[src/rtl/pipe_stage_skid_reg_if.sv]
// pipe_stage_skid_reg_if: valid/ready handshake bundle carrying a PC and a payload
// Signals:
//   valid  producer has a live beat
//   ready  consumer can take the beat
//   pc     PC field of the beat
//   data   payload of the beat
// Modports:
//   master drives valid/pc/data and observes ready
//   slave  observes valid/pc/data and drives ready
interface pipe_stage_skid_reg_if #(
    parameter int DATA_W = 32,
    parameter int PC_W   = 32
);
    logic              valid;
    logic              ready;
    logic [PC_W-1:0]   pc;
    logic [DATA_W-1:0] data;
    modport master (output valid, output pc, output data, input ready);
    modport slave  (input valid, input pc, input data, output ready);
endinterface

[src/rtl/pipe_stage_skid_reg.sv]
// pipe_stage_skid_reg: pipeline-stage register with valid/ready handshake, 2-entry skid, stall and flush
// Ports:
//   clk         rising-edge clock
//   reset       asynchronous active-low reset (0 = reset)
//   stall       freezes the output side (no issue)
//   flush       kills all entries and drives a bubble
//   up          upstream handshake (slave side): valid/pc/data in, registered ready out
//   dn          downstream handshake (master side): valid/pc/data out, ready in
//   stall_cnt   cycles with a live output held by stall     (PIPE_STAGE_PERF_EN only)
//   bubble_cnt  cycles with no live output, outside reset   (PIPE_STAGE_PERF_EN only)
// Build option: define PIPE_STAGE_PERF_EN to add the performance counters.
module pipe_stage_skid_reg #(
    parameter int                DATA_W      = 32,
    parameter int                PC_W        = 32,
    parameter logic [DATA_W-1:0] BUBBLE_DATA = DATA_W'(32'h00000013),
    parameter logic [DATA_W-1:0] RESET_DATA  = '0
) (
    input  logic                           clk,
    input  logic                           reset,
    input  logic                           stall,
    input  logic                           flush,
    pipe_stage_skid_reg_if.slave           up,
    pipe_stage_skid_reg_if.master          dn
`ifdef PIPE_STAGE_PERF_EN
    ,
    output logic [31:0]                    stall_cnt,
    output logic [31:0]                    bubble_cnt
`endif
);
    typedef enum logic [1:0] {EMPTY, ONE, FULL} state_t;
    state_t            state_q, state_d;
    logic              in_ready_q, in_ready_d;
    logic [PC_W-1:0]   main_pc_q, main_pc_d, skid_pc_q, skid_pc_d;
    logic [DATA_W-1:0] main_data_q, main_data_d, skid_data_q, skid_data_d;
    // remembers whether the last idle value was a flush bubble or the reset value
    logic              idle_bubble_q, idle_bubble_d;
    logic              accept, issue;
    assign accept    = up.valid & in_ready_q;
    assign issue     = (state_q != EMPTY) & dn.ready & ~stall;
    assign up.ready  = in_ready_q;
    assign dn.valid  = state_q != EMPTY;
    assign dn.pc     = main_pc_q;
    assign dn.data   = main_data_q;
    always_comb begin
        state_d       = state_q;
        main_pc_d     = main_pc_q;
        main_data_d   = main_data_q;
        skid_pc_d     = skid_pc_q;
        skid_data_d   = skid_data_q;
        idle_bubble_d = idle_bubble_q;
        if (flush) begin
            state_d       = EMPTY;
            main_pc_d     = '0;
            main_data_d   = BUBBLE_DATA;
            idle_bubble_d = 1'b1;
        end else begin
            case (state_q)
                EMPTY: if (accept) begin
                    state_d     = ONE;
                    main_pc_d   = up.pc;
                    main_data_d = up.data;
                end
                ONE: if (accept && issue) begin
                    main_pc_d   = up.pc;
                    main_data_d = up.data;
                end else if (accept) begin
                    state_d     = FULL;
                    skid_pc_d   = up.pc;
                    skid_data_d = up.data;
                end else if (issue) begin
                    // draining to empty restores the idle value so no live data lingers
                    state_d     = EMPTY;
                    main_pc_d   = '0;
                    main_data_d = idle_bubble_q ? BUBBLE_DATA : RESET_DATA;
                end
                FULL: if (issue) begin
                    state_d     = ONE;
                    main_pc_d   = skid_pc_q;
                    main_data_d = skid_data_q;
                end
                default: state_d = EMPTY;
            endcase
        end
        in_ready_d = state_d != FULL;
    end
    always_ff @(posedge clk or negedge reset) begin
        if (!reset) begin
            state_q       <= EMPTY;
            in_ready_q    <= 1'b1;
            main_pc_q     <= '0;
            main_data_q   <= RESET_DATA;
            skid_pc_q     <= '0;
            skid_data_q   <= '0;
            idle_bubble_q <= 1'b0;
        end else begin
            state_q       <= state_d;
            in_ready_q    <= in_ready_d;
            main_pc_q     <= main_pc_d;
            main_data_q   <= main_data_d;
            skid_pc_q     <= skid_pc_d;
            skid_data_q   <= skid_data_d;
            idle_bubble_q <= idle_bubble_d;
        end
    end
`ifdef PIPE_STAGE_PERF_EN
    logic [31:0] stall_cnt_q, stall_cnt_d, bubble_cnt_q, bubble_cnt_d;
    always_comb begin
        stall_cnt_d  = stall_cnt_q + {31'd0, (state_q != EMPTY) & stall};
        bubble_cnt_d = bubble_cnt_q + {31'd0, state_q == EMPTY};
    end
    always_ff @(posedge clk or negedge reset) begin
        if (!reset) begin
            stall_cnt_q  <= '0;
            bubble_cnt_q <= '0;
        end else begin
            stall_cnt_q  <= stall_cnt_d;
            bubble_cnt_q <= bubble_cnt_d;
        end
    end
    assign stall_cnt  = stall_cnt_q;
    assign bubble_cnt = bubble_cnt_q;
`endif
endmodule

[src/flat_wrapper.sv]
// flat-port wrapper written by rule: the top's interface ports become plain ports
module pipe_stage_skid_reg_flat 
#(
    parameter int                DATA_W      = 32,
    parameter int                PC_W        = 32,
    parameter logic [DATA_W-1:0] BUBBLE_DATA = DATA_W'(32'h00000013),
    parameter logic [DATA_W-1:0] RESET_DATA  = '0
)
  (clk, reset, stall, flush, up_valid, up_pc, up_data, up_ready, dn_valid, dn_pc, dn_data, dn_ready);
  pipe_stage_skid_reg_if #(.DATA_W(DATA_W), .PC_W(PC_W)) up_i ();
  pipe_stage_skid_reg_if #(.DATA_W(DATA_W), .PC_W(PC_W)) dn_i ();
  input  logic clk;
  input  logic reset;
  input  logic stall;
  input  logic flush;
  input wire logic [$bits(up_i.valid)-1:0] up_valid;
  input wire logic [$bits(up_i.pc)-1:0] up_pc;
  input wire logic [$bits(up_i.data)-1:0] up_data;
  output wire logic [$bits(up_i.ready)-1:0] up_ready;
  output wire logic [$bits(dn_i.valid)-1:0] dn_valid;
  output wire logic [$bits(dn_i.pc)-1:0] dn_pc;
  output wire logic [$bits(dn_i.data)-1:0] dn_data;
  input wire logic [$bits(dn_i.ready)-1:0] dn_ready;
  assign up_i.valid = up_valid;
  assign up_i.pc = up_pc;
  assign up_i.data = up_data;
  assign up_ready = up_i.ready;
  assign dn_valid = dn_i.valid;
  assign dn_pc = dn_i.pc;
  assign dn_data = dn_i.data;
  assign dn_i.ready = dn_ready;
  pipe_stage_skid_reg #(.DATA_W(DATA_W), .PC_W(PC_W), .BUBBLE_DATA(BUBBLE_DATA), .RESET_DATA(RESET_DATA)) u_core (.clk(clk), .reset(reset), .stall(stall), .flush(flush), .up(up_i), .dn(dn_i));
endmodule
[config.mk]
export PLATFORM = ihp-sg13g2
export DESIGN_NAME = pipe_stage_skid_reg_flat
export DESIGN_NICKNAME = d
export VERILOG_FILES = /design/src/rtl/pipe_stage_skid_reg_if.sv /design/src/rtl/pipe_stage_skid_reg.sv /design/src/flat_wrapper.sv
export SDC_FILE = /design/constraint.sdc
export NUM_CORES = 1
export LEC_CHECK = 0
export BUFFER_PORTS_ARGS = -buffer_cell sg13g2_buf_1
export CAP_MARGIN = 20
export CORE_MARGIN = 20
export CORE_UTILIZATION = 44
export CTS_CLUSTER_SIZE = 5
export DETAILED_ROUTE_END_ITERATION = 16
export PLACE_DENSITY = 0.72
export SLEW_MARGIN = 0
export SYNTH_ARGS = -nofsm -noshare
export SYNTH_HDL_FRONTEND = slang
export SYNTH_SLANG_ARGS = --single-unit
[constraint.sdc]
create_clock -name clk -period 2.4 [get_ports clk]
set_clock_uncertainty 0.1 [all_clocks]
set_input_delay 0.36 -clock clk [delete_from_list [all_inputs] [get_ports clk]]
set_output_delay 0.36 -clock clk [all_outputs]
set_load 0.05 [all_outputs]
* After elaboration in Yosys (flattened, before gate mapping)
Cells that the tools add are included.
W data, S select, Z words.
** Word-level totals
- Flip-flop bits (word level) :: 132
- Input port bits :: 70
- Word-level logic and storage cells :: 48
** Operators by class
- Eq/ne operators :: 7
- Muxes and demuxes :: 22
- Bitwise gates (word level) :: 6
- Reduce and logical (&&, ||, !) cells :: 6
** Operators by type and width (count)
- $mux W32 :: 12
- $pmux W32 S3 :: 2
- $mux W2 :: 6
- $ne A3 B2 Y1 const B :: 2
- $pmux W2 S3 :: 1
- $mux W5 :: 1
- $reduce_and A5 Y1 :: 1
- $ne A4 B2 Y1 const B :: 1
- $ne A4 B4 Y1 const B :: 1
- $reduce_and A4 Y1 :: 1
- $reduce_bool A4 Y1 :: 1
- $and A1 B1 Y1 :: 3
- $not A1 Y1 :: 3
- $eq A2 B1 Y1 const B :: 1
- $eq A2 B2 Y1 const B :: 1
- $logic_not A2 Y1 :: 1
- $ne A2 B2 Y1 const B :: 1
- $reduce_bool A2 Y1 :: 1
- $logic_and A1 B1 Y1 :: 1

* Depth between registers and ports, before layout
Gate-level depths: netlist of run 1.
- Depth after elaboration :: 9
- Depth in mapped cells :: 8
- Mapped depth without buffers :: 5

* Worst setup path after synthesis of run 1
Ideal clock, no wire load.
- Path type :: input port to flip-flop
- Start point :: in dn_ready
- End point :: reg u_core.main_data_q[10] (netlist: u_core.dn.data[10])
- Arrival :: 1.040 ns
- Path slack :: 1.132 ns
- Stages :: 7
- Buffers on the path :: 3
- Path through :: nor2b_1 > buf_4 > a22oi_1 > a21o_1 > buf_8 > buf_8 > o21ai_1
** Between the ends
- Longest elaborated chain between the ends :: 6
- Elaborated cells on any way between the ends :: 10
** RTL lines
- start: declaration :: RTL line flat_wrapper.sv:23 : input wire logic [$bits(dn_i.ready)-1:0] dn_ready;
- $and A1 B1 Y1 (*) (2 in a row) :: RTL line pipe_stage_skid_reg.sv:39 : assign issue = (state_q != EMPTY) & dn.ready & ~stall;
- $logic_and A1 B1 Y1 :: RTL line pipe_stage_skid_reg.sv:63 : ONE: if (accept && issue) begin
- $mux W32 :: RTL line pipe_stage_skid_reg.sv:63
- $pmux W32 S3 :: RTL line pipe_stage_skid_reg.sv:57 : case (state_q)
- $mux W32 :: RTL line pipe_stage_skid_reg.sv:51 : if (flush) begin
- end signal: assignment :: RTL line pipe_stage_skid_reg.sv:99 : main_data_q <= main_data_d;
- end: declaration :: RTL line pipe_stage_skid_reg.sv:34 : logic [DATA_W-1:0] main_data_q, main_data_d, skid_data_q, skid_data_d;
Every way passes the cells marked *; elsewhere a longest branch is shown, timed or not.
A chain may end at the register's enable or synchronous reset.

* Worst setup path in the final report of run 1
- Start point :: reg u_core.state_q[1]
- End point :: reg u_core.main_pc_q[14] (netlist: u_core.dn.pc[14])
** Between the ends
- Longest elaborated chain between the ends :: 7
- Elaborated cells on any way between the ends :: 16
** RTL lines
- start: declaration :: RTL line pipe_stage_skid_reg.sv:31 : state_t state_q, state_d;
- start signal: assignment :: RTL line pipe_stage_skid_reg.sv:96 : state_q <= state_d;
- $reduce_bool A2 Y1 :: RTL line pipe_stage_skid_reg.sv:39
- $and A1 B1 Y1 (2 in a row) :: RTL line pipe_stage_skid_reg.sv:39
- $logic_and A1 B1 Y1 :: RTL line pipe_stage_skid_reg.sv:63
- $mux W32 :: RTL line pipe_stage_skid_reg.sv:63
- $pmux W32 S3 :: RTL line pipe_stage_skid_reg.sv:57
- $mux W32 :: RTL line pipe_stage_skid_reg.sv:51
- end signal: assignment :: RTL line pipe_stage_skid_reg.sv:98 : main_pc_q <= main_pc_d;
- end: declaration :: RTL line pipe_stage_skid_reg.sv:33 : logic [PC_W-1:0] main_pc_q, main_pc_d, skid_pc_q, skid_pc_d;
Parallel ways exist; a longest one is shown, timed or not.

==> results.toml, run 1 <==
[outcome]
status = "complete, but fails checks"
violations = "fanout limit"

[timing]
relSlewSlack_pct = 88.5
fin_crit_sh_pct = 71.7
max_slew.worst_pin.slew_ns = 0.288
hold_violations = 0
fin_ws_ns = 0.679
final-setup-viol-count = 0
rsz0062_at_grt = "false"
setup_tns_ns = 0
maxSlewViolCount = 0
drv_fanout = 1
max_freq_ghz = 0.581
fin_crit_ns = 1.72

[finish]
n_antenna_cell = 0
layout_common_cells = "buf_1 (202), dfrbpq_1 (132), nand2_1 (68)"
n_fill_cell = 1243
finalNetCount = 809
drive_gt1_share_pct = 7.83
fin_util_pct = 55.9
area_delta_synth_final_pct = 22.4
fin_area_sq_um = 13200
layout_commonest_cell = "buf_1"

[setup_path]
reg2regPathDepth = 8
critPathBufInv = 4
path_max_fanout = 8
r2r-start = "u_core.state_q[1]$_DFF_PN0_"
worstReg2RegEnd = "u_core.dn.pc[14]$_DFFE_PN0P_"
cp-startpoint = "u_core.state_q[1]$_DFF_PN0_"
cp.required_ns = 2.53
slowest_delay_ns = 0.26
cp_common_cell = "buf_1"
slowest_stage = "nor2b_2"
startpoint_type = "flop"
worstSetupPathDepth = 8
reg2reg_slack_ns = 0.68
path_cells = "nor2b_2, buf_1, buf_1, buf_1, buf_1, and2_1, a21oi_1, o21ai_1"
endpoint = "u_core.dn.pc[14]$_DFFE_PN0P_"
critPathCaptureType = "flop"
crit_type = "flop to flop"
crit_family = "buffers and inverters"
arrival_ns = 1.85

[cts]
clock-sinks = 132
h-tree-depth = 5
cts_tree = "built"
cts_buffers = 49
clockBufferDepth = 3
hold_buffers = 0
cts-root-buf = "buf_8"
post_cts_resized = 0
worstSkewPairLatency_ns = 0.38
postCtsSetupRepairBufs = 0
clkTransAtPathRegs_ns = 0.03

[global_routing]
grtUsageTotal_pct = 7.57
grt_pass1_wl_um = 33700
grt_max_degree = 17
grt_pass1_vias = 4840
antenna_found_initial = 0
gr-total-overflow = 0

[placed_design]
io_buffers = 135
globalplace.congestion = 0.537
dpl_cell_area_sq_um = 11700
dp_slack_ns = 0.551
dpl.hpwl_um = 16800

[logic_synthesis]
synth_compound_area_share_pct = 11.3
yosysTopAreaCell = "dfrbpq_1"
ys_warn_count = 1
postSynthCellCount = 518
synth_top_area_share_pct = 60.0
ys_types = 20
ys_ff_latch = 132
synthMuxAreaShare_pct = 11.3
ys_seq_area_share_pct = 60.0
syn-num-nets = 588
ys_top_cells_by_area = "dfrbpq_1 (60%), mux2_1 (11%), a21oi_1 (5.5%)"
syn_avg_cell_area_sq_um = 20.8
synth_xor_area_share_pct = 0
syn_area_sq_um = 10800
yosys.area_share.simple_pct = 11.0
synth_comb_area_leader = "compound AO/OA/AOI/OAI gates"

[drt]
drc = 0
wl_per_cell_um = 29.3
firstDrtPassIters = 4
via_count = 4415
viasPerCell = 5.96
drtIter0Drc = 188
ant_nets = 0
wirelength_um = 21700

[power]
power_uw = 7250
vdd_drop_max_v = 0.00759
power.leakage_uw = 0.747
power_density_nw_per_um2 = 550

[floorplan]
initial_utilization_pct = 45.7
die-height_um = 197
tapCellCount = 0
dieArea_sq_um = 38600
die_w_um = 197
core-area_sq_um = 23600
rows = 40
io_pins = 136

[min_path]
hold_path.class = "primary input to flop"

[flow_run]
maxCapViolations = 0
-- cell usage after synthesis (all sizes together) --
cell type / number
o21ai: 62
mux2: 67
or2: 2
nand3b: 1
and2: 61
buf: 38
a22oi: 4
nor2: 1
nor3: 1
inv: 5
nor2b: 6
a21oi: 65
nand2: 68
dfrbpq: 132
a21o: 2
nand2b: 3
-- state kept, by name, indices dropped and copies added (netlist names) --
| name | flops |
|---|---|
| u_core.dn.data | 32 |
| u_core.skid_data_q | 32 |
| u_core.state_q | 2 |
| u_core.skid_pc_q | 32 |
| u_core.up.ready | 1 |
| u_core.idle_bubble_q | 1 |
| u_core.dn.pc | 32 |
-- kinds of logic after synthesis --
logic type / after synthesis
DFF: 132
and+or+nand+nor: 143
AOI/OAI and AO/OA: 133
muxes: 67
buffers and inverters: 43
-- per-stage QoR --
step	std cells	hold slack, ns
finish	741	0.0897
CTS	741	0.0814
global route	741	0.0302
detailed placement	688	0.174
global placement	688	0.171
floorplan	518	0.180
-- worst min-delay path by stage --
stage / startpoint / to / slack (ns) / cells past startpoint
2_1_floorplan: u_core.idle_bubble_q$_DFFE_PN0P_ / u_core.idle_bubble_q$_DFFE_PN0P_ / 0.18 / 1
3_3_place_gp: u_core.dn.pc[17]$_DFFE_PN0P_ / u_core.dn.pc[17]$_DFFE_PN0P_ / 0.17 / 2
3_5_place_dp: u_core.dn.pc[18]$_DFFE_PN0P_ / u_core.dn.pc[18]$_DFFE_PN0P_ / 0.17 / 2
4_1_cts: up_pc[15] / u_core.skid_pc_q[15]$_DFFE_PN0P_ / 0.08 / 2
5_1_grt: up_data[7] / u_core.skid_data_q[7]$_DFFE_PN0P_ / 0.03 / 2
6_report: up_data[23] / u_core.skid_data_q[23]$_DFFE_PN0P_ / 0.09 / 2
-- report_power, final --
part	internal [uW]	switching, uW	total [uW]
sequential	3610	157	3770
combinational	301	411	712
clock	1980	795	2770
-- routing by layer --
metal,share of wire (%),GRT usage (%),up-vias,routed length [um]
Metal4,1.4,0,0,304
Metal5,0,0,-,0
Metal2,54,19.0,2047,11800
Metal1,-,-,2323,-
Metal3,44,12.1,45,9620
-- area by class of cell --
type | count | area (sq um) | share of cell area (%)
repair buffers | 208 | 1540 | 11.7
flip-flops and latches | 132 | 6470 | 49.0
multi-input cells | 343 | 3630 | 27.5
inverters | 5 | 27.2 | 0.206
clock inverters | 4 | 21.8 | 0.165
clock buffers | 49 | 1500 | 11.4
-- worst register-to-register path, stage by stage, from the launching register on --
cell	delay, ns
dfrbpq_1	0.24
nor2b_2	0.26
buf_1	0.22
buf_1	0.16
buf_1	0.15
buf_1	0.19
and2_1	0.13
a21oi_1	0.03
o21ai_1	0.09
No activity file was read; power rests on OpenSTA's default activity.
==> run 2: changes to the inputs <==
==> constraint.sdc (replaced) <==
create_clock -name clk -period 1.6 [get_ports clk]
set_clock_uncertainty 0.1 [all_clocks]
set_input_delay 0.24 -clock clk [delete_from_list [all_inputs] [get_ports clk]]
set_output_delay 0.24 -clock clk [all_outputs]
set_load 0.05 [all_outputs]
==> run 2 against run 1 <==
The run still ends with fanout limit unresolved. Sequential power grew 50%. Register-to-register slack lost 0.52 ns. Non-clock buffer count grew 85. Critical endpoint is now u_core.dn.pc[15]$_DFFE_PN0P_. Largest cell class unchanged. Highest routed layer unchanged.
==> results.toml, run 2 (synthesis results as in run 1) <==
[outcome]
status = "complete, but fails checks"
violations = "fanout limit"

[placed_design]
globalplace.congestion = 0.539
io_buffers = 135
dpl.hpwl_um = 17100

[cts]
clkTransAtPathRegs_ns = 0.02
worstSkewPairLatency_ns = 0.37
post_cts_resized = 0
h-tree-depth = 5
cts_tree = "built"
clockBufferDepth = 3
cts-root-buf = "buf_8"
postCtsSetupRepairBufs = 0
clock-sinks = 132
cts_buffers = 49

[setup_path]
arrival_ns = 1.57
startpoint_type = "flop"
path_max_fanout = 8
crit_type = "flop to flop"
critPathCaptureType = "flop"
reg2reg_slack_ns = 0.16
cp-startpoint = "u_core.state_q[1]$_DFF_PN0_"
r2r-start = "u_core.state_q[1]$_DFF_PN0_"
reg2regPathDepth = 6
worstReg2RegEnd = "u_core.dn.pc[15]$_DFFE_PN0P_"
cp.required_ns = 1.72

[finish]
area_delta_synth_final_pct = 34.1
multi_input_area_sq_um = 3630
drive_gt1_share_pct = 8.47
layout_common_cells = "buf_1 (210), dfrbpq_1 (132), nand2_1 (68)"
n_antenna_cell = 0
finalNetCount = 894
layout_commonest_cell = "buf_1"
fin_util_pct = 61.3
n_fill_cell = 1185
seq_area_sq_um = 6470

[floorplan]
tapCellCount = 0
die_w_um = 197
die-height_um = 197
core-area_sq_um = 23600
io_pins = 136
rows = 40
dieArea_sq_um = 38600
initial_utilization_pct = 45.7

[drt]
wl_per_cell_um = 27.6
wirelength_um = 22800
ant_nets = 0
viasPerCell = 5.90
firstDrtPassIters = 6
via_count = 4871
drtIter0Drc = 231
drc = 0
wl_metal4_um = 599
metal2_length_um = 12600
route.metal3.wl_um = 9640

[power]
vdd_drop_max_v = 0.00871
power.leakage_uw = 0.688
power_density_nw_per_um2 = 764

[timing]
final-setup-viol-count = 0
drv_fanout = 1
max_freq_ghz = 0.694
relSlewSlack_pct = 87.5
hold_violations = 0
maxSlewViolCount = 0
rsz0062_at_grt = "false"
max_slew.worst_pin.slew_ns = 0.314
fin_crit_sh_pct = 90.1
fin_crit_ns = 1.44
hold_slack_ns = 0.116

[min_path]
worstHoldEndpoint = "u_core.state_q[1]$_DFF_PN0_"
hold_path.class = "primary input to flop"
holdPathStages = 4
hold_path_startpoint = "up_valid"

[global_routing]
grtUsageTotal_pct = 8.04
gr-usage-metal4_pct = 0.0229
top_usage_layer = "Metal2"
gr-total-overflow = 0
grt_pass1_vias = 5202
grt_max_degree = 17
grt.metal3_usage_pct = 12.1
use_metal2_pct = 21.1
antenna_found_initial = 0
grt_pass1_wl_um = 35900

[flow_run]
maxCapViolations = 0
## run 2: cell count changes in the layout (fill, tap and decap cells not counted)
cell	previous run	this run
buf_8	34	35
buf_4	1	5
buf_1	202	210
buf_2	4	11
dlygate4sd3_1	0	65
## run 2: what timing repair did
action,4_1_cts,5_1_grt
hold buffers,65,0
setup endpoints to repair,0,0
hold endpoints to repair,104,0
## run 2: through the flow
step	setup slack, ns	total power [uW]	setup TNS (ns)	cell area [sq um]	cells
detailed placement	-0.0537	6770	-0.294	11900	708
global placement	0.0701	6720	0	11900	708
global route	0.0640	11400	0	14500	826
finish	0.159	11000	0	14500	826
floorplan	0.452	6430	0	10800	518
CTS	0.156	11100	0	14500	826
## run 2: area by class of cell
type | instances | area share (%)
Sequential cell | 132 | 44.7
Multi-Input combinational cell | 343 | 25.1
Timing Repair Buffer | 293 | 19.4
Clock buffer | 49 | 10.4
Inverter | 5 | 0.188
Clock inverter | 4 | 0.151
## run 2: metal layers
metal   share of wire, %  vias up
Metal1                 -     2487
Metal2                55     2281
Metal3                42      103
Metal4               2.6        0
Metal5                 0        -
## run 2: power by group
group / total (uW) / switching, uW / internal, uW
Clock: 4190 / 1220 / 2970
Combinational: 1200 / 649 / 555
Sequential: 5640 / 229 / 5410
Total: 11000 / 2100 / 8940
## run 2: worst max path at each step
| stage | to | slack (ns) | cells after the start |
|---|---|---|---|
| 2_1_floorplan | u_core.dn.data[10]$_DFFE_PN0P_ | 0.45 | 7 |
| 3_3_place_gp | u_core.dn.pc[9]$_DFFE_PN0P_ | 0.07 | 7 |
| 3_5_place_dp | u_core.dn.pc[15]$_DFFE_PN0P_ | -0.05 | 7 |
| 4_1_cts | u_core.dn.pc[15]$_DFFE_PN0P_ | 0.16 | 6 |
| 5_1_grt | u_core.dn.pc[15]$_DFFE_PN0P_ | 0.06 | 6 |
| 6_report | u_core.dn.pc[15]$_DFFE_PN0P_ | 0.16 | 6 |
## run 2: critical path, stage by stage (launching register included)
cell and delay (ns):
dfrbpq_1 0.23, nor2b_2 0.19, a22oi_1 0.15, a21o_1 0.20, buf_4 0.12, buf_1 0.16
o21ai_1 0.14
==> run 3: changes to the inputs <==
==> constraint.sdc (replaced) <==
create_clock -name clk -period 1.6 [get_ports clk]
set_clock_uncertainty 0.1 [all_clocks]
set_input_delay 0.16 -clock clk [delete_from_list [all_inputs] [get_ports clk]]
set_output_delay 0.16 -clock clk [all_outputs]
set_load 0.05 [all_outputs]
==> run 3 against run 2 <==
The run still ends with fanout limit unresolved. Largest cell class unchanged. Final cell count down 0.61%. Design area up 0.69%. Hold slack worse by 0.084 ns. Sequential share of layout area down 0.31 points. First-iteration DRC count up 11%. Via count down 3.2%. Critical endpoint is now u_core.dn.data[18]$_DFFE_PN0P_. Highest routed layer is now Metal5. Setup slack better by 0.020 ns. Largest power group unchanged. Sequential power about the same. Clock-buffer cell count unchanged.
==> results.toml, run 3 (synthesis results as in run 1) <==
[floorplan]
core-area_sq_um = 23600
die-height_um = 197
rows = 40
initial_utilization_pct = 45.7
tapCellCount = 0
die_w_um = 197
io_pins = 136
dieArea_sq_um = 38600

[placed_design]
io_buffers = 135
dpl.hpwl_um = 16900
globalplace.congestion = 0.535

[finish]
n_fill_cell = 1144
area_delta_synth_final_pct = 35.0
layout_commonest_cell = "buf_1"
finalNetCount = 889
drive_gt1_share_pct = 9.87
n_antenna_cell = 0
layout_common_cells = "buf_1 (194), dfrbpq_1 (132), nand2_1 (68)"

[power]
power.leakage_uw = 0.693
power_frac_comb_pct = 11.0
p_seq_share_pct = 51.2
p_sw_share_pct = 18.7
internal-power_uw = 8950
p_clk_share_pct = 37.7
power.switching_uw = 2060
power_density_nw_per_um2 = 757
vdd_drop_max_v = 0.0104

[global_routing]
grt_pass1_vias = 5082
gr-total-overflow = 0
grtUsageTotal_pct = 7.98
grt_max_degree = 17
grt_pass1_wl_um = 35400
antenna_found_initial = 0

[cts]
postCtsSetupRepairBufs = 0
cts_buffers = 49
post_cts_resized = 0
h-tree-depth = 5
worstSkewPairLatency_ns = 0.37
clock-sinks = 132
clkTransAtPathRegs_ns = 0.02
clockBufferDepth = 3
cts_tree = "built"
hold_buffers = 65
cts-root-buf = "buf_8"

[drt]
drc = 0
wl_per_cell_um = 27.6
via_count = 4715
wirelength_um = 22600
firstDrtPassIters = 4
drtIter0Drc = 256
viasPerCell = 5.74
ant_nets = 0

[timing]
rsz0062_at_grt = "false"
drv_fanout = 1
setup_tns_ns = 0
hold_violations = 0
final-setup-viol-count = 0
maxSlewViolCount = 0
fin_crit_ns = 1.42
max_slew.worst_pin.slew_ns = 0.288
max_freq_ghz = 0.704
hold_slack_ns = 0.0315
fin_crit_sh_pct = 88.8
relSlewSlack_pct = 88.5

[setup_path]
cp.required_ns = 1.72
startpoint_type = "flop"
path_max_fanout = 8
slowest_delay_ns = 0.24
r2r-start = "u_core.state_q[1]$_DFF_PN0_"
slowest_stage = "dfrbpq_1"
critPathCaptureType = "flop"
critPathBufInv = 3
path_cells = "nor2b_2, buf_1, buf_2, buf_1, and2_1, a21oi_1, o21ai_1"
crit_type = "flop to flop"
reg2regPathDepth = 7
worstReg2RegEnd = "u_core.dn.data[18]$_DFFE_PN0P_"
arrival_ns = 1.54
reg2reg_slack_ns = 0.18
crit_family = "buffers and inverters"
cp_common_cell = "buf_1"

[flow_run]
maxCapViolations = 0

[outcome]
violations = "fanout limit"
status = "complete, but fails checks"

[min_path]
hold_path_startpoint = "up_valid"
hold_path.class = "primary input to flop"
holdPathStages = 4
worstHoldEndpoint = "u_core.up.ready$_DFF_PN1_"
[run 3: changes by cell type in the layout (fill, tap and decap cells not counted), sizes merged]
| cell | before | now |
|---|---|---|
| buf | 277 | 272 |
[run 3: worst reg2reg max path, stage by stage (launching register included)]
cell and delay (ns):
dfrbpq_1 0.24, nor2b_2 0.17, buf_1 0.18, buf_2 0.15, buf_1 0.17, and2_1 0.13, a21oi_1 0.04, o21ai_1 0.12
[run 3: cell type report]
cell class	count	area (sq um)	area share, %
clock inverter	4	21.8	0.150
inverter	5	27.2	0.187
sequential	132	6470	44.4
clock buffer	49	1500	10.3
timing repair buffer	288	2900	20.0
multi-input combinational	343	3630	24.9
[run 3: how the worst max path moves through the flow]
stage | from | to | slack (ns) | cells past startpoint
2_1_floorplan | u_core.state_q[0]$_DFF_PN0_ | u_core.skid_data_q[4]$_DFFE_PN0P_ | 0.48 | 6
3_3_place_gp | u_core.state_q[0]$_DFF_PN0_ | u_core.skid_data_q[20]$_DFFE_PN0P_ | 0.24 | 6
3_5_place_dp | u_core.state_q[1]$_DFF_PN0_ | u_core.dn.pc[6]$_DFFE_PN0P_ | 0.18 | 7
4_1_cts | u_core.state_q[1]$_DFF_PN0_ | u_core.dn.pc[6]$_DFFE_PN0P_ | 0.19 | 7
5_1_grt | u_core.state_q[1]$_DFF_PN0_ | u_core.dn.pc[3]$_DFFE_PN0P_ | 0.06 | 7
6_report | u_core.state_q[1]$_DFF_PN0_ | u_core.dn.data[18]$_DFFE_PN0P_ | 0.18 | 7
[run 3: routing by layer]
| metal | track usage [%] | wire length (um) | vias up |
|---|---|---|---|
| Metal1 | - | - | 2481 |
| Metal2 | 21.0 | 12800 | 2147 |
| Metal3 | 11.8 | 9280 | 85 |
| Metal4 | 0.229 | 505 | 2 |
| Metal5 | 0 | 6 | - |
[run 3: power by group through the flow]
| stage | Combinational, uW | Clock [uW] | Sequential [uW] |
|---|---|---|---|
| after CTS | 1220 | 4170 | 5650 |
| after global routing | 1320 | 4360 | 5700 |
| after floorplan | 585 | 0 | 5850 |
| after detailed placement | 1110 | 0 | 5670 |
| after global placement | 1090 | 0 | 5650 |
| final | 1210 | 4150 | 5640 |
[run 3: stage by stage]
stage	util, %	worst slack, ns	area (sq um)	power (uW)	std cells
after detailed placement	50.7	0.184	12000	6780	703
after CTS	61.7	0.185	14600	11000	821
final	61.7	0.179	14600	11000	821
after global placement	50.7	0.244	12000	6730	703
after floorplan	-	0.477	10800	6430	518
after global routing	61.7	0.0614	14600	11400	821
